Note: the PDK is modified. The flow below ran on IHP SG13G2 with a modified .lib file, in which the cells' delays, pin capacitances and power were randomly rescaled. The results are therefore not those of the original IHP SG13G2. The other PDK files (.lef, .gds, wire RC) are unchanged.

===== config.mk =====
export PLATFORM = ihp-sg13g2
export DESIGN_NAME = cpu_bus_ctrl_flat
export DESIGN_NICKNAME = d
export VERILOG_FILES = /design/src/rtl/cpu_bus_pkg.sv /design/src/rtl/cpu_bus_ctrl_if.sv /design/src/rtl/cpu_bus_timer.sv /design/src/rtl/cpu_bus_ctrl.sv /design/src/flat_wrapper.sv
export SDC_FILE = /design/constraint.sdc
export NUM_CORES = 1
export LEC_CHECK = 0
export ABC_AREA = 1
export BUFFER_PORTS_ARGS = -buffer_cell sg13g2_buf_2
export CORE_MARGIN = 25
export CORE_UTILIZATION = 43
export DETAILED_ROUTE_END_ITERATION = 7
export LIB_FILES = /design/modified/sg13g2_stdcell_typ_1p20V_25C.lib
export PLACE_DENSITY = 0.71
export SYNTH_ARGS = -nofsm -noshare
export SYNTH_HDL_FRONTEND = slang
export SYNTH_SLANG_ARGS = --single-unit

===== constraint.sdc =====
create_clock -name clk -period 0.9 [get_ports clk]
set_input_delay 0.18 -clock clk [delete_from_list [all_inputs] [get_ports clk]]
set_output_delay 0.18 -clock clk [all_outputs]
set_load 0.01 [all_outputs]

===== src/rtl/cpu_bus_pkg.sv =====
// Shared definitions for the CPU bus transaction controller.
package cpu_bus_pkg;

  localparam int DEFAULT_TIMEOUT = 64;

  typedef logic [1:0] state_t;

  localparam state_t ST_IDLE = 2'd0;
  localparam state_t ST_ADDR = 2'd1;
  localparam state_t ST_DATA = 2'd2;
  localparam state_t ST_RESP = 2'd3;

  // A TIMEOUT of 1 still needs a one-bit counter.
  function automatic int cnt_width(input int timeout);
    return (timeout > 1) ? $clog2(timeout) : 1;
  endfunction

endpackage


===== src/rtl/cpu_bus_ctrl_if.sv =====
// CPU request/response port plus the encoder and AD pad side-band signals.
interface cpu_bus_ctrl_if;

  logic        req_valid;
  logic        req_ready;
  logic [3:0]  req_write;
  logic [31:0] req_addr;
  logic [31:0] req_wdata;
  logic        rsp_valid;
  logic        rsp_err;
  logic [31:0] rsp_rdata;
  logic        adrcyn;
  logic [3:0]  cpu_write;
  logic [31:0] cpu_addr;
  logic [31:0] cpu_wdata;
  logic        enc_error;
  logic        bus_oe;
  logic [31:0] bus_ad_i;
  logic        rdyn;

  modport slave (
    input  req_valid, req_write, req_addr, req_wdata, enc_error, bus_ad_i, rdyn,
    output req_ready, rsp_valid, rsp_err, rsp_rdata, adrcyn,
           cpu_write, cpu_addr, cpu_wdata, bus_oe
  );

  modport master (
    output req_valid, req_write, req_addr, req_wdata, enc_error, bus_ad_i, rdyn,
    input  req_ready, rsp_valid, rsp_err, rsp_rdata, adrcyn,
           cpu_write, cpu_addr, cpu_wdata, bus_oe
  );

endinterface


===== src/rtl/cpu_bus_timer.sv =====
// Clearable data-phase wait counter; holds at TIMEOUT-1 instead of wrapping.
module cpu_bus_timer
  import cpu_bus_pkg::*;
#(
  parameter int TIMEOUT = DEFAULT_TIMEOUT
) (
  input  logic clk,
  input  logic rst,
  input  logic i_clr,
  input  logic i_inc,
  output logic o_expire
);

  localparam int            CW   = cnt_width(TIMEOUT);
  localparam logic [CW-1:0] LAST = CW'(TIMEOUT - 1);

  logic [CW-1:0] r_cnt;

  always_ff @(posedge clk) begin
    if (rst || i_clr) begin
      r_cnt <= '0;
    end else if (i_inc && (r_cnt != LAST)) begin
      r_cnt <= r_cnt + 1'b1;
    end
  end

  assign o_expire = (r_cnt == LAST);

endmodule


===== src/rtl/cpu_bus_ctrl.sv =====
// Runs one CPU transaction at a time: address phase, data phase with timeout,
// then a single-cycle response.
module cpu_bus_ctrl
  import cpu_bus_pkg::*;
#(
  parameter int TIMEOUT = DEFAULT_TIMEOUT
) (
  input  logic           clk,
  input  logic           rst,
  cpu_bus_ctrl_if.slave  bus
);

  state_t      r_state;
  state_t      w_next;
  logic        w_expire;
  logic        w_to_resp;
  logic        w_err_n;
  logic [31:0] w_rdata_n;

  logic        r_adrcyn;
  logic        r_bus_oe;
  logic        r_rsp_valid;
  logic        r_rsp_err;
  logic [31:0] r_rsp_rdata;
  logic [3:0]  r_cpu_write;
  logic [31:0] r_cpu_addr;
  logic [31:0] r_cpu_wdata;

  cpu_bus_timer #(.TIMEOUT(TIMEOUT)) u_timer (
    .clk      (clk),
    .rst      (rst),
    .i_clr    (r_state != ST_DATA),
    .i_inc    (r_state == ST_DATA),
    .o_expire (w_expire)
  );

  // Target ready is checked before the timeout so a late ready still succeeds.
  always_comb begin
    w_next    = r_state;
    w_to_resp = 1'b0;
    w_err_n   = 1'b0;
    w_rdata_n = '0;
    case (r_state)
      ST_IDLE: if (bus.req_valid) w_next = ST_ADDR;
      ST_ADDR: begin
        if (bus.enc_error) begin
          w_next    = ST_RESP;
          w_to_resp = 1'b1;
          w_err_n   = 1'b1;
        end else begin
          w_next = ST_DATA;
        end
      end
      ST_DATA: begin
        if (!bus.rdyn) begin
          w_next    = ST_RESP;
          w_to_resp = 1'b1;
          w_rdata_n = (|r_cpu_write) ? 32'h0 : bus.bus_ad_i;
        end else if (w_expire) begin
          w_next    = ST_RESP;
          w_to_resp = 1'b1;
          w_err_n   = 1'b1;
        end
      end
      ST_RESP: w_next = ST_IDLE;
      default: w_next = ST_IDLE;
    endcase
  end

  // Bus-facing outputs are registered from the next state to keep them glitch-free.
  always_ff @(posedge clk) begin
    if (rst) begin
      r_state     <= ST_IDLE;
      r_adrcyn    <= 1'b1;
      r_bus_oe    <= 1'b0;
      r_rsp_valid <= 1'b0;
      r_rsp_err   <= 1'b0;
      r_rsp_rdata <= '0;
      r_cpu_write <= '0;
      r_cpu_addr  <= '0;
      r_cpu_wdata <= '0;
    end else begin
      r_state     <= w_next;
      r_adrcyn    <= (w_next != ST_ADDR);
      r_rsp_valid <= (w_next == ST_RESP);
      r_bus_oe    <= (w_next == ST_ADDR) || ((w_next == ST_DATA) && (|r_cpu_write));
      if (w_to_resp) begin
        r_rsp_err   <= w_err_n;
        r_rsp_rdata <= w_rdata_n;
      end
      if ((r_state == ST_IDLE) && bus.req_valid) begin
        r_cpu_write <= bus.req_write;
        r_cpu_addr  <= bus.req_addr;
        r_cpu_wdata <= bus.req_wdata;
      end
    end
  end

  assign bus.req_ready = (r_state == ST_IDLE) && !rst;
  assign bus.adrcyn    = r_adrcyn;
  assign bus.bus_oe    = r_bus_oe;
  assign bus.rsp_valid = r_rsp_valid;
  assign bus.rsp_err   = r_rsp_err;
  assign bus.rsp_rdata = r_rsp_rdata;
  assign bus.cpu_write = r_cpu_write;
  assign bus.cpu_addr  = r_cpu_addr;
  assign bus.cpu_wdata = r_cpu_wdata;

endmodule


===== src/flat_wrapper.sv =====
// flat-port wrapper written by rule: the top's interface ports become plain ports
module cpu_bus_ctrl_flat import cpu_bus_pkg::*;
#(
  parameter int TIMEOUT = DEFAULT_TIMEOUT
)
  (clk, rst, bus_req_valid, bus_req_write, bus_req_addr, bus_req_wdata, bus_enc_error, bus_bus_ad_i, bus_rdyn, bus_req_ready, bus_rsp_valid, bus_rsp_err, bus_rsp_rdata, bus_adrcyn, bus_cpu_write, bus_cpu_addr, bus_cpu_wdata, bus_bus_oe);
  cpu_bus_ctrl_if bus_i ();
  input  logic clk;
  input  logic rst;
  input wire logic [$bits(bus_i.req_valid)-1:0] bus_req_valid;
  input wire logic [$bits(bus_i.req_write)-1:0] bus_req_write;
  input wire logic [$bits(bus_i.req_addr)-1:0] bus_req_addr;
  input wire logic [$bits(bus_i.req_wdata)-1:0] bus_req_wdata;
  input wire logic [$bits(bus_i.enc_error)-1:0] bus_enc_error;
  input wire logic [$bits(bus_i.bus_ad_i)-1:0] bus_bus_ad_i;
  input wire logic [$bits(bus_i.rdyn)-1:0] bus_rdyn;
  output wire logic [$bits(bus_i.req_ready)-1:0] bus_req_ready;
  output wire logic [$bits(bus_i.rsp_valid)-1:0] bus_rsp_valid;
  output wire logic [$bits(bus_i.rsp_err)-1:0] bus_rsp_err;
  output wire logic [$bits(bus_i.rsp_rdata)-1:0] bus_rsp_rdata;
  output wire logic [$bits(bus_i.adrcyn)-1:0] bus_adrcyn;
  output wire logic [$bits(bus_i.cpu_write)-1:0] bus_cpu_write;
  output wire logic [$bits(bus_i.cpu_addr)-1:0] bus_cpu_addr;
  output wire logic [$bits(bus_i.cpu_wdata)-1:0] bus_cpu_wdata;
  output wire logic [$bits(bus_i.bus_oe)-1:0] bus_bus_oe;
  assign bus_i.req_valid = bus_req_valid;
  assign bus_i.req_write = bus_req_write;
  assign bus_i.req_addr = bus_req_addr;
  assign bus_i.req_wdata = bus_req_wdata;
  assign bus_i.enc_error = bus_enc_error;
  assign bus_i.bus_ad_i = bus_bus_ad_i;
  assign bus_i.rdyn = bus_rdyn;
  assign bus_req_ready = bus_i.req_ready;
  assign bus_rsp_valid = bus_i.rsp_valid;
  assign bus_rsp_err = bus_i.rsp_err;
  assign bus_rsp_rdata = bus_i.rsp_rdata;
  assign bus_adrcyn = bus_i.adrcyn;
  assign bus_cpu_write = bus_i.cpu_write;
  assign bus_cpu_addr = bus_i.cpu_addr;
  assign bus_cpu_wdata = bus_i.cpu_wdata;
  assign bus_bus_oe = bus_i.bus_oe;
  cpu_bus_ctrl #(.TIMEOUT(TIMEOUT)) u_core (.clk(clk), .rst(rst), .bus(bus_i));
endmodule

===== ihp-sg13g2_excerpts/config.mk =====
# Excerpt of ihp-sg13g2/config.mk
# A value set with ?= is a default, which the design's own settings replace.
export DONT_USE_CELLS += \
sg13g2_lgcp_1 \
sg13g2_sighold \
sg13g2_slgcp_1 \
sg13g2_dfrbp_2
export IO_PLACER_V ?= Metal2
export IO_PLACER_H ?= Metal3
export CORE_MARGIN ?= 17.5
export PLACE_DENSITY ?= 0.65
export MIN_ROUTING_LAYER    ?= Metal2
export MAX_ROUTING_LAYER    ?= Metal5

===== ihp-sg13g2_excerpts/tech.lef =====
# Excerpt of ihp-sg13g2/lef/sg13g2_tech.lef
LAYER Metal1
  TYPE ROUTING ;
  DIRECTION HORIZONTAL ;
  PITCH 0.42 ;
  WIDTH 0.16 ;
END Metal1
LAYER Metal2
  TYPE ROUTING ;
  DIRECTION VERTICAL ;
  PITCH 0.48 ;
  WIDTH 0.20 ;
END Metal2
LAYER Metal3
  TYPE ROUTING ;
  DIRECTION HORIZONTAL ;
  PITCH 0.42 ;
  WIDTH 0.20 ;
END Metal3
LAYER Metal4
  TYPE ROUTING ;
  DIRECTION VERTICAL ;
  PITCH 0.48 ;
  WIDTH 0.20 ;
END Metal4
LAYER Metal5
  TYPE ROUTING ;
  DIRECTION HORIZONTAL ;
  PITCH 0.42 ;
  WIDTH 0.20 ;
END Metal5
# Excerpt of ihp-sg13g2/lef/sg13g2_stdcell.lef
SITE CoreSite
  CLASS CORE ;
  SIZE 0.48 BY 3.78 ;
END CoreSite

===== ihp-sg13g2_excerpts/setRC.tcl =====
# Excerpt of ihp-sg13g2/setRC.tcl
# Resistance in kohm and capacitance in pF, per um of wire. Final timing uses extracted values instead.
set_layer_rc -layer Metal2 -resistance 2.53519E-03 -capacitance 1.69121E-04
set_layer_rc -layer Metal3 -resistance 1.54329E-03 -capacitance 1.82832E-04
set_layer_rc -layer Metal4 -resistance 6.31424E-04 -capacitance 1.66454E-04
set_layer_rc -layer Metal5 -resistance 6.84051E-04 -capacitance 8.57431E-05
set_wire_rc -signal -resistance 2.07259E-03 -capacitance 1.73072E-04
set_wire_rc -clock -resistance 2.48603E-03 -capacitance 1.44812E-04

===== ihp-sg13g2_excerpts/modified/cells.lib =====
/* modified .lib: these are not the original PDK's values */
/* Excerpt of the modified library that the flow read. It holds, for a selection of cell families,
   the type with the most instances after synthesis of run 1. It also covers part of the worst setup
   path after layout of run 1. Some of that path's arcs have their delay table, with only the index
   points near the path's slews and loads. Further tables are examples, with their first few index
   points only. Everything else is left out. */
/* /design/modified/sg13g2_stdcell_typ_1p20V_25C.lib (modified) */
library (sg13g2_stdcell_typ_1p20V_25C) {
  delay_model : table_lookup;
  capacitive_load_unit (1,pf);
  leakage_power_unit : "1pW";
  time_unit : "1ns";
  voltage_unit : "1V";
  input_threshold_pct_fall : 50;
  input_threshold_pct_rise : 50;
  nom_voltage : 1.2;
  output_threshold_pct_fall : 50;
  output_threshold_pct_rise : 50;
  slew_lower_threshold_pct_fall : 20;
  slew_lower_threshold_pct_rise : 20;
  slew_upper_threshold_pct_fall : 80;
  slew_upper_threshold_pct_rise : 80;
  power_lut_template (POWER_7x7ds1) {
    variable_1 : input_transition_time;
    variable_2 : total_output_net_capacitance;
  }
  lu_table_template (TIMING_DELAY_7x7ds1) {
    variable_1 : input_net_transition;
    variable_2 : total_output_net_capacitance;
  }
  power_lut_template (passive_POWER_7x1ds1) {
    variable_1 : input_transition_time;
  }
  cell (sg13g2_a21oi_1) {
    area : 9.072;
    cell_leakage_power : 139.662;
    pin (Y) {
      direction : "output";
      function : "!((A1*A2)+B1)";
      timing () {
        related_pin : "A1";
        timing_sense : negative_unate;
        timing_type : combinational;
        cell_rise (TIMING_DELAY_7x7ds1) {
          index_1 ("0.0186, 0.0966, 0.174");
          index_2 ("0.001, 0.0234");
          values ( \
            "0.0300225, 0.11437", \
            "0.0464946, 0.135144", \
            "0.0555114, 0.152609" \
          );
        }
      }
      internal_power () {
        related_pin : "B1";
        rise_power (POWER_7x7ds1) {
          index_1 ("0.0186, 0.0966, 0.174");
          index_2 ("0.001, 0.0234");
          values ( \
            "0.00143311, 0.00171904", \
            "0.00139512, 0.00156001", \
            "0.00149353, 0.00151109" \
          );
        }
      }
    }
    pin (A1) {
      direction : "input";
      capacitance : 0.00373726;
    }
    pin (A2) {
      direction : "input";
      capacitance : 0.00378137;
    }
    pin (B1) {
      direction : "input";
      capacitance : 0.00356908;
    }
  }
  cell (sg13g2_buf_1) {
    area : 7.2576;
    cell_leakage_power : 185.333;
    pin (X) {
      direction : "output";
      function : "A";
      timing () {
        related_pin : "A";
        timing_sense : positive_unate;
        timing_type : combinational;
        cell_fall (TIMING_DELAY_7x7ds1) {
          index_1 ("0.0186, 0.0966");
          index_2 ("0.0234, 0.039");
          values ( \
            "0.0798393, 0.105653", \
            "0.105181, 0.131043" \
          );
        }
      }
    }
    pin (A) {
      direction : "input";
      capacitance : 0.00215022;
    }
  }
  cell (sg13g2_dfrbpq_1) {
    area : 48.9888;
    cell_leakage_power : 888.298;
    pin (Q) {
      direction : "output";
      function : "IQ";
      timing () {
        related_pin : "CLK";
        timing_sense : non_unate;
        timing_type : rising_edge;
        cell_rise (TIMING_DELAY_7x7ds1) {
          index_1 ("0.0186, 0.0966");
          index_2 ("0.001, 0.0234");
          values ( \
            "0.106292, 0.150658", \
            "0.13184, 0.176597" \
          );
        }
      }
    }
    pin (CLK) {
      direction : "input";
      capacitance : 0.00310204;
      internal_power () {
        rise_power (passive_POWER_7x1ds1) {
          index_1 ("0.0186, 0.0966");
          values ( \
            "0.010384, 0.0100209" \
          );
        }
      }
    }
    pin (D) {
      direction : "input";
      capacitance : 0.00158997;
    }
    pin (RESET_B) {
      direction : "input";
      capacitance : 0.00569706;
    }
    ff (IQ,IQN) {
      clear : "RESET_B'";
      clocked_on : "CLK";
      next_state : "D";
    }
  }
  cell (sg13g2_inv_1) {
    area : 5.4432;
    cell_leakage_power : 97.0249;
    pin (Y) {
      direction : "output";
      function : "!(A)";
      timing () {
        related_pin : "A";
        timing_sense : negative_unate;
        timing_type : combinational;
        cell_rise (TIMING_DELAY_7x7ds1) {
          index_1 ("0.0186, 0.0966, 0.174");
          index_2 ("0.001, 0.0234, 0.039");
          values ( \
            "0.0133671, 0.055183, 0.0832891", \
            "0.0258917, 0.0827964, 0.112022", \
            "0.0321485, 0.10467, 0.137304" \
          );
        }
      }
    }
    pin (A) {
      direction : "input";
      capacitance : 0.0025807;
    }
  }
  cell (sg13g2_nand2_2) {
    area : 10.8864;
    pin (Y) {
      direction : "output";
      function : "!(A*B)";
      timing () {
        related_pin : "A";
        timing_sense : negative_unate;
        timing_type : combinational;
        cell_fall (TIMING_DELAY_7x7ds1) {
          index_1 ("0.0186, 0.0966");
          index_2 ("0.001, 0.0468");
          values ( \
            "0.0177658, 0.0822317", \
            "0.0311451, 0.108726" \
          );
        }
      }
    }
    pin (A) {
      direction : "input";
      capacitance : 0.00475288;
    }
    pin (B) {
      direction : "input";
      capacitance : 0.00485616;
    }
  }
  cell (sg13g2_nand3_1) {
    area : 9.072;
    pin (Y) {
      direction : "output";
      function : "!(A*B*C)";
      timing () {
        related_pin : "A";
        timing_sense : negative_unate;
        timing_type : combinational;
        cell_fall (TIMING_DELAY_7x7ds1) {
          index_1 ("0.0186, 0.0966");
          index_2 ("0.001, 0.0234");
          values ( \
            "0.0281149, 0.115356", \
            "0.0444292, 0.138932" \
          );
        }
      }
      timing () {
        related_pin : "B";
        timing_sense : negative_unate;
        timing_type : combinational;
        cell_fall (TIMING_DELAY_7x7ds1) {
          index_1 ("0.0966, 0.174");
          index_2 ("0.001, 0.0234");
          values ( \
            "0.0507526, 0.142762", \
            "0.0617196, 0.162951" \
          );
        }
      }
    }
    pin (A) {
      direction : "input";
      capacitance : 0.0024478;
    }
    pin (B) {
      direction : "input";
      capacitance : 0.00255807;
    }
    pin (C) {
      direction : "input";
      capacitance : 0.00253229;
    }
  }
  cell (sg13g2_nand3b_1) {
    area : 12.7008;
    cell_leakage_power : 270.393;
    pin (Y) {
      direction : "output";
      function : "!(!A_N*B*C)";
    }
    pin (A_N) {
      direction : "input";
      capacitance : 0.00188918;
    }
    pin (B) {
      direction : "input";
      capacitance : 0.00252713;
    }
    pin (C) {
      direction : "input";
      capacitance : 0.00254136;
    }
  }
  cell (sg13g2_nor2_2) {
    area : 10.8864;
    cell_leakage_power : 281.964;
    pin (Y) {
      direction : "output";
      function : "!(A+B)";
      timing () {
        related_pin : "A";
        timing_sense : negative_unate;
        timing_type : combinational;
        cell_rise (TIMING_DELAY_7x7ds1) {
          index_1 ("0.0186, 0.0966");
          index_2 ("0.001, 0.0234");
          values ( \
            "0.029546, 0.0796523", \
            "0.0470461, 0.102674" \
          );
        }
      }
    }
    pin (A) {
      direction : "input";
      capacitance : 0.00649972;
    }
    pin (B) {
      direction : "input";
      capacitance : 0.00627684;
    }
  }
  cell (sg13g2_o21ai_1) {
    area : 9.072;
    cell_leakage_power : 178.562;
    pin (Y) {
      direction : "output";
      function : "!((A1+A2)*B1)";
      timing () {
        related_pin : "A1";
        timing_sense : negative_unate;
        timing_type : combinational;
        cell_rise (TIMING_DELAY_7x7ds1) {
          index_1 ("0.0186, 0.0966, 0.174");
          index_2 ("0.001, 0.0234, 0.039");
          values ( \
            "0.0675099, 0.225863, 0.334294", \
            "0.0963018, 0.258592, 0.367309", \
            "0.115023, 0.286603, 0.395717" \
          );
        }
      }
      internal_power () {
        related_pin : "B1";
        rise_power (POWER_7x7ds1) {
          index_1 ("0.0186, 0.0966");
          index_2 ("0.001, 0.0234, 0.039");
          values ( \
            "0.00105295, 0.00137225, 0.00136751", \
            "0.00095759, 0.0012255, 0.00124973" \
          );
        }
      }
    }
    pin (A1) {
      direction : "input";
      capacitance : 0.00438302;
    }
    pin (A2) {
      direction : "input";
      capacitance : 0.00434278;
    }
    pin (B1) {
      direction : "input";
      capacitance : 0.00417252;
    }
  }
  cell (sg13g2_tiehi) {
    area : 7.2576;
    cell_leakage_power : 112.648;
    pin (L_HI) {
      direction : "output";
      function : "1";
    }
  }
  cell (sg13g2_xnor2_1) {
    area : 14.5152;
    cell_leakage_power : 463.545;
    pin (Y) {
      direction : "output";
      function : "!(A^B)";
      timing () {
        related_pin : "A";
        timing_sense : non_unate;
        timing_type : combinational;
        cell_rise (TIMING_DELAY_7x7ds1) {
          index_1 ("0.0186, 0.0966, 0.174");
          index_2 ("0.001, 0.0234");
          values ( \
            "0.0538521, 0.184551", \
            "0.0811184, 0.216397", \
            "0.0980567, 0.243903" \
          );
        }
      }
    }
    pin (A) {
      direction : "input";
      capacitance : 0.00528448;
    }
    pin (B) {
      direction : "input";
      capacitance : 0.00478301;
    }
  }
}

Results with the modified .lib:
== Word-level counts from Yosys, hierarchy flattened ==
Index checks and enable logic that the tools add are counted.

* Add/sub/neg operators: 1
* Equality and inequality tests: 10
* Muxes and demuxes: 14
* Reduce and logical (&&, ||, !) cells: 9

{| class="wikitable"
|+ Operators with widths
! kind !! count
|-
| 2-to-1 mux 32 bit || 3
|-
| equality test 2 bit (second input constant) || 4
|-
| one-hot mux 2 bit (4 select lines) || 1
|-
| adder 6 x 1 -> 6 bit (second input constant) || 1
|-
| equality test 6 bit (second input constant) || 1
|-
| 2-to-1 mux 2 bit || 3
|-
| inequality test 6 bit (second input constant) || 1
|-
| 2-to-1 mux 1 bit || 5
|-
| equality test 2 x 1 -> 1 bit (second input constant) || 2
|-
| logical AND 1 bit || 4
|-
| one-hot mux 1 bit (2 select lines) || 2
|-
| OR reduction 4 bit || 1
|-
| zero test 2 bit || 1
|-
| logical OR 1 bit || 2
|-
| inequality test 2 x 1 -> 1 bit (second input constant) || 1
|-
| inequality test 2 bit (second input constant) || 1
|-
| zero test 1 bit || 1
|}

* Flip-flop bits (word level): 112
* Output and inout port bits: 105
* Word-level logic and storage cells: 44

== Longest topological paths before layout ==
Gate-level depths: netlist of run 1.

* Depth after elaboration: 7
* Gate-level depth with buffers: 9

== Hierarchy ==
From an unflattened synthesis of run 1, not the netlist that was laid out.

* Cells, all modules: 590
* Area total of the unflattened synthesis: 9284.3 µm²

{| class="wikitable"
|+ By module, submodules not included
! module !! times used !! cells each !! area an instance (µm²)
|-
| cpu_bus_ctrl || 1 || 546 || 8658.3
|-
| cpu_bus_timer || 1 || 44 || 626.0
|}

== Worst setup path after synthesis of run 1 ==
Ideal clock, no wire load.

* Path type: reg2reg
* From: register u_core.u_timer.r_cnt[1]
* To: register u_core.r_rsp_rdata[24], in the netlist u_core.bus.rsp_rdata[24]
* Arrival: 0.605 ns
* Slack: 0.216 ns
* Stages on the path, launching flop included: 9
* Path buffers: 2
* Clock period less this slack: 0.684 ns
* Path through: dfrbpq_1 > nand3_1 > nor3_2 > nand3_1 > buf_8 > buf_16 > nand3b_1 > nand2_2 > nor2_2

* Word-level cells in the longest chain between the ends: 4

{| class="wikitable"
|+ Ends and longest elaborated chain
! element !! RTL line !! RTL
|-
| from (decl) || cpu_bus_timer.sv:17 || <nowiki>logic [CW-1:0] r_cnt;</nowiki>
|-
| from (signal assigned) || cpu_bus_timer.sv:23 || <nowiki>r_cnt <= r_cnt + 1'b1;</nowiki>
|-
| equality test 6 bit || cpu_bus_timer.sv:27 || <nowiki>assign o_expire = (r_cnt == LAST);</nowiki>
|-
| 2-to-1 mux 1 bit || cpu_bus_ctrl.sv:59 || <nowiki>end else if (w_expire) begin</nowiki>
|-
| 2-to-1 mux 1 bit || cpu_bus_ctrl.sv:55 || <nowiki>if (!bus.rdyn) begin</nowiki>
|-
| one-hot mux 1 bit (2 select lines) || cpu_bus_ctrl.sv:43 || <nowiki>case (r_state)</nowiki>
|-
| to (signal assigned) || cpu_bus_ctrl.sv:89 || <nowiki>r_rsp_rdata <= w_rdata_n;</nowiki>
|-
| to (decl) || cpu_bus_ctrl.sv:24 || <nowiki>logic [31:0] r_rsp_rdata;</nowiki>
|}

No other way between the ends.
A chain may end at the register's enable or synchronous reset.

== Final worst setup path of run 1 ==
* From: register u_core.u_timer.r_cnt[0]
* To: register u_core.r_rsp_rdata[2], in the netlist u_core.bus.rsp_rdata[2]

The elaborated chain is that of the path after synthesis.

== The excerpt's cells in the synthesized netlist of run 1 ==
{| class="wikitable"
|+ Cells by type
! cell !! count !! area of all instances (µm²)
|-
| dfrbpq_1 || 112 || 5486.7
|-
| inv_1 || 82 || 446.3
|-
| a21oi_1 || 79 || 716.7
|-
| o21ai_1 || 69 || 626.0
|-
| nor2_2 || 29 || 315.7
|-
| nand3b_1 || 28 || 355.6
|-
| nand2_2 || 27 || 293.9
|-
| buf_1 || 17 || 123.4
|-
| nand3_1 || 10 || 90.7
|-
| xnor2_1 || 2 || 29.0
|-
| tiehi || 1 || 7.3
|-
| types not in the excerpt (14) || 88 || 1089.4
|-
| total || 544 || 9580.8
|}

== Cell delays on the worst setup path of the routed design of run 1 ==
With extracted wires. A load is pins plus wire; the timer also models wire resistance, so a delay can differ from the table's value at that load.

* Path type: reg2reg
* Clock arrival at the launching flip-flop: 0.1990 ns

{| class="wikitable"
|+ Arcs
! cell !! timing arc !! edges !! input wire delay (ns) !! slew at the input (ns) !! load capacitance (pF) !! arc delay (ns) !! output arrival (ns)
|-
| dfrbpq_1 || CLK -> Q || rise -> rise || 0.0000 || 0.0204 || 0.0187 || 0.1419 || 0.3409
|-
| nand3_1 || A -> Y || rise -> fall || 0.0002 || 0.0569 || 0.0140 || 0.0889 || 0.4301
|-
| nor3_2 || B -> Y || fall -> rise || 0.0001 || 0.0881 || 0.0178 || 0.1221 || 0.5523
|-
| nand3_1 || B -> Y || rise -> fall || 0.0002 || 0.1086 || 0.0143 || 0.1079 || 0.6604
|-
| buf_2 || A -> X || fall -> fall || 0.0001 || 0.0912 || 0.0239 || 0.0932 || 0.7537
|-
| buf_1 || A -> X || fall -> fall || 0.0002 || 0.0368 || 0.0239 || 0.0864 || 0.8403
|-
| nand3b_1 || B -> Y || fall -> rise || 0.0002 || 0.0593 || 0.0057 || 0.0377 || 0.8782
|-
| nand2_2 || A -> Y || rise -> fall || 0.0000 || 0.0322 || 0.0074 || 0.0294 || 0.9077
|-
| nor2_2 || A -> Y || fall -> rise || 0.0001 || 0.0228 || 0.0036 || 0.0364 || 0.9441
|}

* Arrival: 0.9442 ns
* Data required time: 1.0208 ns
* Slack: 0.0766 ns

Results with the modified .lib:
==> metrics, run 1 <==
status finished with violations; violated checks max-fanout violations; GRT Util Overall about 7.6%; Leak approximately 1200 nW; endpoints failing hold 0; WL Metal4 ~300 um; setup_tns 0 ps; per-cell routed wire length between 20 and 25 um; CTS root buf buf_8; Routed Metal2 length approximately 12000 um; Synth cell types 25; number of port buffers approximately 210; Layout Nets ~1.0k; initial drt markers 237; Post-DP HPWL ~19000 um; vias in the first global route 4779; share of post-route cells with drive strength above 1 between 30 and 40%; Worst Setup Slack, final around 77 ps; wire length of the first global-routing pass between 30000 and 40000 um; Tmin final 823 ps; DR WL Metal3 between 10000 and 15000 um; maximum clock frequency between 1 and 1.5 GHz; pre-CTS setup slack about 37 ps; R2R setup slack ~77 ps; Die ar. roughly 40000 sq um; clk buf depth 2; CTS Buf Count 17; Worst R2R End u_core.bus.rsp_rdata[2]$_SDFFE_PP0P_; crit start category flip-flop; Area Overhead vs Synth 37.2%; Post-Syn Instances 544; total gr overflow 0; worst reg2reg path startpoint u_core.u_timer.r_cnt[0]$_SDFFE_PP0P_; Worst setup EP type flip-flop; flops & latches, synth approximately 110; CP Data Arrival Time around 940 ps; Inserted Diodes 0; Max-Cap Viols 0; Final ANT Viol Nets 0; power per standard cell area 913 nW/um^2; Initial Utilization between 40% and 50%; Clock transition at path regs 20 ps; min-delay worst type in -> reg; gpl congestion slightly below 0.6; Slew @ Worst Pin approximately 140 ps; First-pass DRT Iterations 4; Tapcell Cnt 0; CTS H-tree depth 4; Die Width between 150 and 200 um; Total Wirelength about 23000 um; Critical Path Sink u_core.bus.rsp_rdata[2]$_SDFFE_PP0P_; fin. max-slew vios 0; R2R depth 8; Finish-stage setup viols 0; site row count 39; clk sinks around 110; Post-route DRC 0; worst-skew pair later-pin latency around 200 ps; core area between 20000 and 25000 sq um; Via density 4.90; CTS tree built; RSZ-0062 raised after global routing false; CP Data Required Time approximately 1000 ps; cell area after synthesis ~9600 sq um; WS Path Type reg -> reg; sequential share of the synthesized area a little under three fifths; pins over their fanout limit 1; Synth Area per Inst between 15 and 20 sq um; IO Count 210; clk_skew 6.91 ps; Synth Warn # 1; peak supply drop 0.0216 V; Vias roughly 4.5k; Worst slew margin about 94%; Die H 199 um; largest net degree at the start of global routing 17; crit path from u_core.u_timer.r_cnt[0]$_SDFFE_PP0P_; Final Cycle Share 91.5%; CP max FO 6; initial antenna violation count 0
## per-stage QoR
step | util (%) | total power [mW] | cells | cell area (sq um) | hold WS (ps)
after floorplan | - | 8.01 | 655 | 10400 | 190
after CTS | 59.8 | 12.1 | 917 | 13100 | 86.3
after global placement | 56.3 | 8.70 | 900 | 12400 | 180
after global routing | 59.9 | 12.5 | 920 | 13100 | 87.1
after detailed placement | 56.3 | 8.74 | 900 | 12400 | 181
final | 59.9 | 12.0 | 920 | 13100 | 99.4
## worst min-delay path by stage
stage | cells after the start | start | slack (ps) | to
2_1_floorplan | 2 | u_core.bus.cpu_addr[0]$_SDFFE_PP0P_ | 190 | u_core.bus.cpu_addr[0]$_SDFFE_PP0P_
3_3_place_gp | 2 | u_core.bus.cpu_wdata[23]$_SDFFE_PP0P_ | 180 | u_core.bus.cpu_wdata[23]$_SDFFE_PP0P_
3_5_place_dp | 2 | u_core.bus.cpu_wdata[19]$_SDFFE_PP0P_ | 180 | u_core.bus.cpu_wdata[19]$_SDFFE_PP0P_
4_1_cts | 3 | bus_bus_ad_i[6] | 90 | u_core.bus.rsp_rdata[6]$_SDFFE_PP0P_
5_1_grt | 3 | bus_bus_ad_i[6] | 90 | u_core.bus.rsp_rdata[6]$_SDFFE_PP0P_
6_report | 3 | bus_bus_ad_i[6] | 100 | u_core.bus.rsp_rdata[6]$_SDFFE_PP0P_
## cells in the mapped netlist, drive strengths merged
| cell | instances | area [sq um] |
|---|---|---|
| dfrbpq | 112 | 5490 |
| inv | 83 | 454 |
| a21oi | 79 | 717 |
| o21ai | 69 | 626 |
| nand2 | 48 | 446 |
| buf | 42 | 621 |
| nor2 | 35 | 359 |
| a22oi | 28 | 304 |
| nand3b | 28 | 356 |
| nand3 | 10 | 90.7 |
| a21o | 2 | 25.4 |
| nor3 | 2 | 25.4 |
| xnor2 | 2 | 29.0 |
| nand2b | 1 | 9.07 |
| nand4 | 1 | 10.9 |
| tiehi | 1 | 7.26 |
| xor2 | 1 | 14.5 |
## flip-flops by register name, indices dropped and copies added, names as in the netlist
| register | flops |
|---|---|
| u_core.bus.adrcyn | 1 |
| u_core.bus.bus_oe | 1 |
| u_core.bus.cpu_addr | 32 |
| u_core.bus.cpu_wdata | 32 |
| u_core.bus.cpu_write | 4 |
| u_core.bus.rsp_err | 1 |
| u_core.bus.rsp_rdata | 32 |
| u_core.bus.rsp_valid | 1 |
| u_core.r_state | 2 |
| u_core.u_timer.r_cnt | 6 |
## power by group
part	internal (mW)	total, mW	switching (mW)
clock network	1.90	3.31	1.41
logic	0.587	1.59	1.00
registers	6.94	7.10	0.153
total	9.43	12.0	2.56
## routing by layer
metal   track usage, %  vias to the layer above  share of wire, %
Metal1               -                     2524                 -
Metal2            17.7                     1950                51
Metal3            13.2                       37                48
Metal4               0                        0               1.3
Metal5               0                        -                 0
## final cells by class
cell class	instances	area (sq um)
repair buffers	290	2620
multi-input cells	306	3020
clock buffers	17	749
tie cells	112	813
flip-flops and latches	112	5490
inverters	83	454
fillers	1169	8790
## kinds of logic (layout without fill, tap and decap cells)
group / count (synthesis) / in the layout / share of synthesized area, %
AO/OA/AOI/OAI: 178 / 178 / 17.4
AND/OR/NAND/NOR: 125 / 125 / 13.5
buffers and inverters: 125 / 390 / 11.2
flip-flops: 112 / 112 / 57.3
XOR/XNOR: 3 / 3 / 0.455
other: 1 / 112 / 0.0758
## placed cells by master (no fill, tap or decap), types with 2 or more instances in the layout
cell type,synthesis,layout
buf_1,17,54
nand2_1,21,20
o21ai_1,69,69
buf_8,10,6
tiehi,1,112
a21oi_1,79,79
a22oi_1,28,28
nand2_2,27,28
a21o_1,2,2
nor2_2,29,29
nand3b_1,28,28
buf_16,3,16
xnor2_1,2,2
inv_1,82,82
nand3_1,10,10
nor2_1,6,6
dfrbpq_1,112,112
buf_2,9,228
buf_4,3,3
## worst max-delay path, stage by stage, from the launching register on
cell and delay (ps):
dfrbpq_1 140, nand3_1 90, nor3_2 120, nand3_1 110, buf_2 90, buf_1 90
nand3b_1 40, nand2_2 30, nor2_2 40
## repair_timing
| action | 4_1_cts | 5_1_grt |
|---|---|---|
| resized for setup | 0 | 5 |
| hold buffers | 0 | 0 |
| endpoints found under the setup margin | 0 | 19 |
| setup buffers | 0 | 3 |
(Power assumes the default switching activity.)
==> inputs of run 2 (changes only) <==
Clock period 0.9 ns to 0.8 ns, I/O delays scaled along.
Results with the modified .lib:
==> metrics, run 2 (synthesis gave the netlist of run 1 again) <==
Final Cycle Share 91.4% (-0.12 points); crit start category flip-flop; Critical Path Sink u_core.bus.rsp_rdata[5]$_SDFFE_PP0P_; Die H 199 um (unchanged); crit path buf inv count 2 (unchanged); core area 21900 sq um (unchanged); site row count 39 (unchanged); crit path from u_core.u_timer.r_cnt[1]$_SDFFE_PP0P_; CP Data Required Time 920 ps (-100 ps); fin cells 922 (+0.22%); setup_tns 0 ps (unchanged); violated checks max-fanout violations; CP Data Arrival Time 850 ps (-90 ps); worst-skew pair later-pin latency 210 ps (about the same); vias in the first global route 4700 (-1.7%); total power draw 13.5 mW (+12%); Tmin final 731 ps (-92.5 ps); Total Wirelength 22400 um (-1.9%); initial drt markers 218 (-8.0%); Finish-stage setup viols 0 (unchanged); commonest non-fill, non-tap cells in the layout 230 x buf_2, 112 x dfrbpq_1, 112 x tiehi, 82 x inv_1, 79 x a21oi_1; min-delay worst type in -> reg; Worst R2R End u_core.bus.rsp_rdata[5]$_SDFFE_PP0P_; WS Path Type reg -> reg; Post-route DRC 0 (unchanged); FF+latch area 5490 sq um (unchanged); worst reg2reg path startpoint u_core.u_timer.r_cnt[1]$_SDFFE_PP0P_; clk_skew 7.98 ps (+1.07 ps); Final ANT Viol Nets 0 (unchanged); clk buf depth 2 (unchanged); First-pass DRT Iterations 4 (unchanged); number of port buffers 209 (unchanged); total gr overflow 0 (unchanged); CTS H-tree depth 4 (unchanged); CTS root buf buf_8; Worst slew margin 94.3% (about the same); Die Width 199 um (unchanged); CP Cell Sequence nand3_1, nor3_2, nand3_1, buf_1, buf_2, nand3b_1, nand2_2, nor2_2; Fill cells 1177 (+0.68%); commonest non-fill, non-tap cell in the layout buf_2; pins over their fanout limit 1 (unchanged); endpoints failing hold 0 (unchanged); maximum clock frequency 1.37 GHz (+13%); Clock transition at path regs 20 ps (about the same); peak supply drop 0.0141 V (-35%); Final Cell Area 13200 sq um (+0.66%); Stages on worst setup path 8 (unchanged); most common cell type on the critical path nand3_1; placed insts 905 (+0.56%); fin. max-slew vios 0 (unchanged); Worst setup EP type flip-flop; Slowest cell on crit path dfrbpq_1; GRT Util Overall 7.53% (-0.072 points); CTS tree built; R2R depth 8 (unchanged); area of the multi-input gates 3020 sq um (unchanged); gpl congestion 0.582 (+0.59%); Post-DP HPWL 18700 um (-2.1%); Vias 4484 (-0.60%); per-cell routed wire length 24.2 um (-2.1%); Initial Utilization 43.7% (unchanged); Die ar. 39700 sq um (unchanged); Max-Cap Viols 0 (unchanged); CTS Buf Count 17 (unchanged); Area Overhead vs Synth 38.1%; power per standard cell area 1020 nW/um^2 (+12%); R2R setup slack 70 ps (about the same); area post-placement 12500 sq um (+0.92%); Layout Nets 1029 (+0.19%); CP max FO 8 (+2); status finished with violations; RSZ-0062 raised after global routing false; clk sinks 112 (unchanged); Inserted Diodes 0 (unchanged); Slew @ Worst Pin 144 ps (+0.766 ps); Via density 4.86 (-0.81%); Setup Fix Bufs, Post-CTS 0 (unchanged); wire length of the first global-routing pass 32900 um (-0.95%); largest net degree at the start of global routing 17 (unchanged); IO Count 210 (unchanged); initial antenna violation count 0 (unchanged); Tapcell Cnt 0 (unchanged); cell family with most CP delay simple AND/OR/NAND/NOR gates; largest stage delay on the critical path 140 ps (about the same); share of post-route cells with drive strength above 1 34.8% (+0.90 points); Leak 1170 nW (-0.98%)
## run 2: what timing repair did
action                                  4_1_cts  5_1_grt
hold buffers                                  0        0
resized for setup                             0        2
endpoints found under the setup margin        0        5
## run 2: how the worst min path moves through the flow
stage	end	depth (start not counted)	start
after floorplan	u_core.bus.cpu_addr[0]$_SDFFE_PP0P_	2	u_core.bus.cpu_addr[0]$_SDFFE_PP0P_
after global placement	u_core.bus.cpu_wdata[14]$_SDFFE_PP0P_	2	u_core.bus.cpu_wdata[14]$_SDFFE_PP0P_
after detailed placement	u_core.bus.cpu_addr[11]$_SDFFE_PP0P_	2	u_core.bus.cpu_addr[11]$_SDFFE_PP0P_
after CTS	u_core.bus.rsp_rdata[26]$_SDFFE_PP0P_	3	bus_bus_ad_i[26]
after global routing	u_core.bus.rsp_rdata[6]$_SDFFE_PP0P_	3	bus_bus_ad_i[6]
final	u_core.bus.rsp_rdata[26]$_SDFFE_PP0P_	3	bus_bus_ad_i[26]
## run 2: stage by stage
step                      utilization (%)  hold WS, ps  setup WS [ps]
after floorplan                         -          190            116
after global placement               56.9          180           67.8
after detailed placement             56.9          181           40.9
after CTS                            60.3         60.3           49.5
after global routing                 60.3         58.3          0.936
final                                60.3         74.6           69.1
## run 2: layout make-up
cell class,instances,share of cell area (%)
inverter,83,3.43
sequential,112,41.5
tie,112,6.14
timing repair buffer,292,20.5
multi-input combinational,306,22.8
clock buffer,17,5.66
## run 2: worst reg2reg max path: cells and delay by family, from the launching register on
family,cells,stage delay (ps)
buf+inv,2,180
simple gates,6,340
flops,1,140
## run 2: layer usage
metal / up-vias / wire length, um / global-route usage, %
Metal1: 2526 / - / -
Metal2: 1907 / 11600 / 17.8
Metal3: 47 / 10500 / 12.8
Metal4: 4 / 214 / 0
Metal5: - / 7 / 0
## run 2: power breakdown
part | switching [mW] | internal, mW | total (mW)
sequential | 0.168 | 7.81 | 7.98
clock | 1.55 | 2.14 | 3.69
combinational | 1.12 | 0.683 | 1.81
total | 2.84 | 10.6 | 13.5
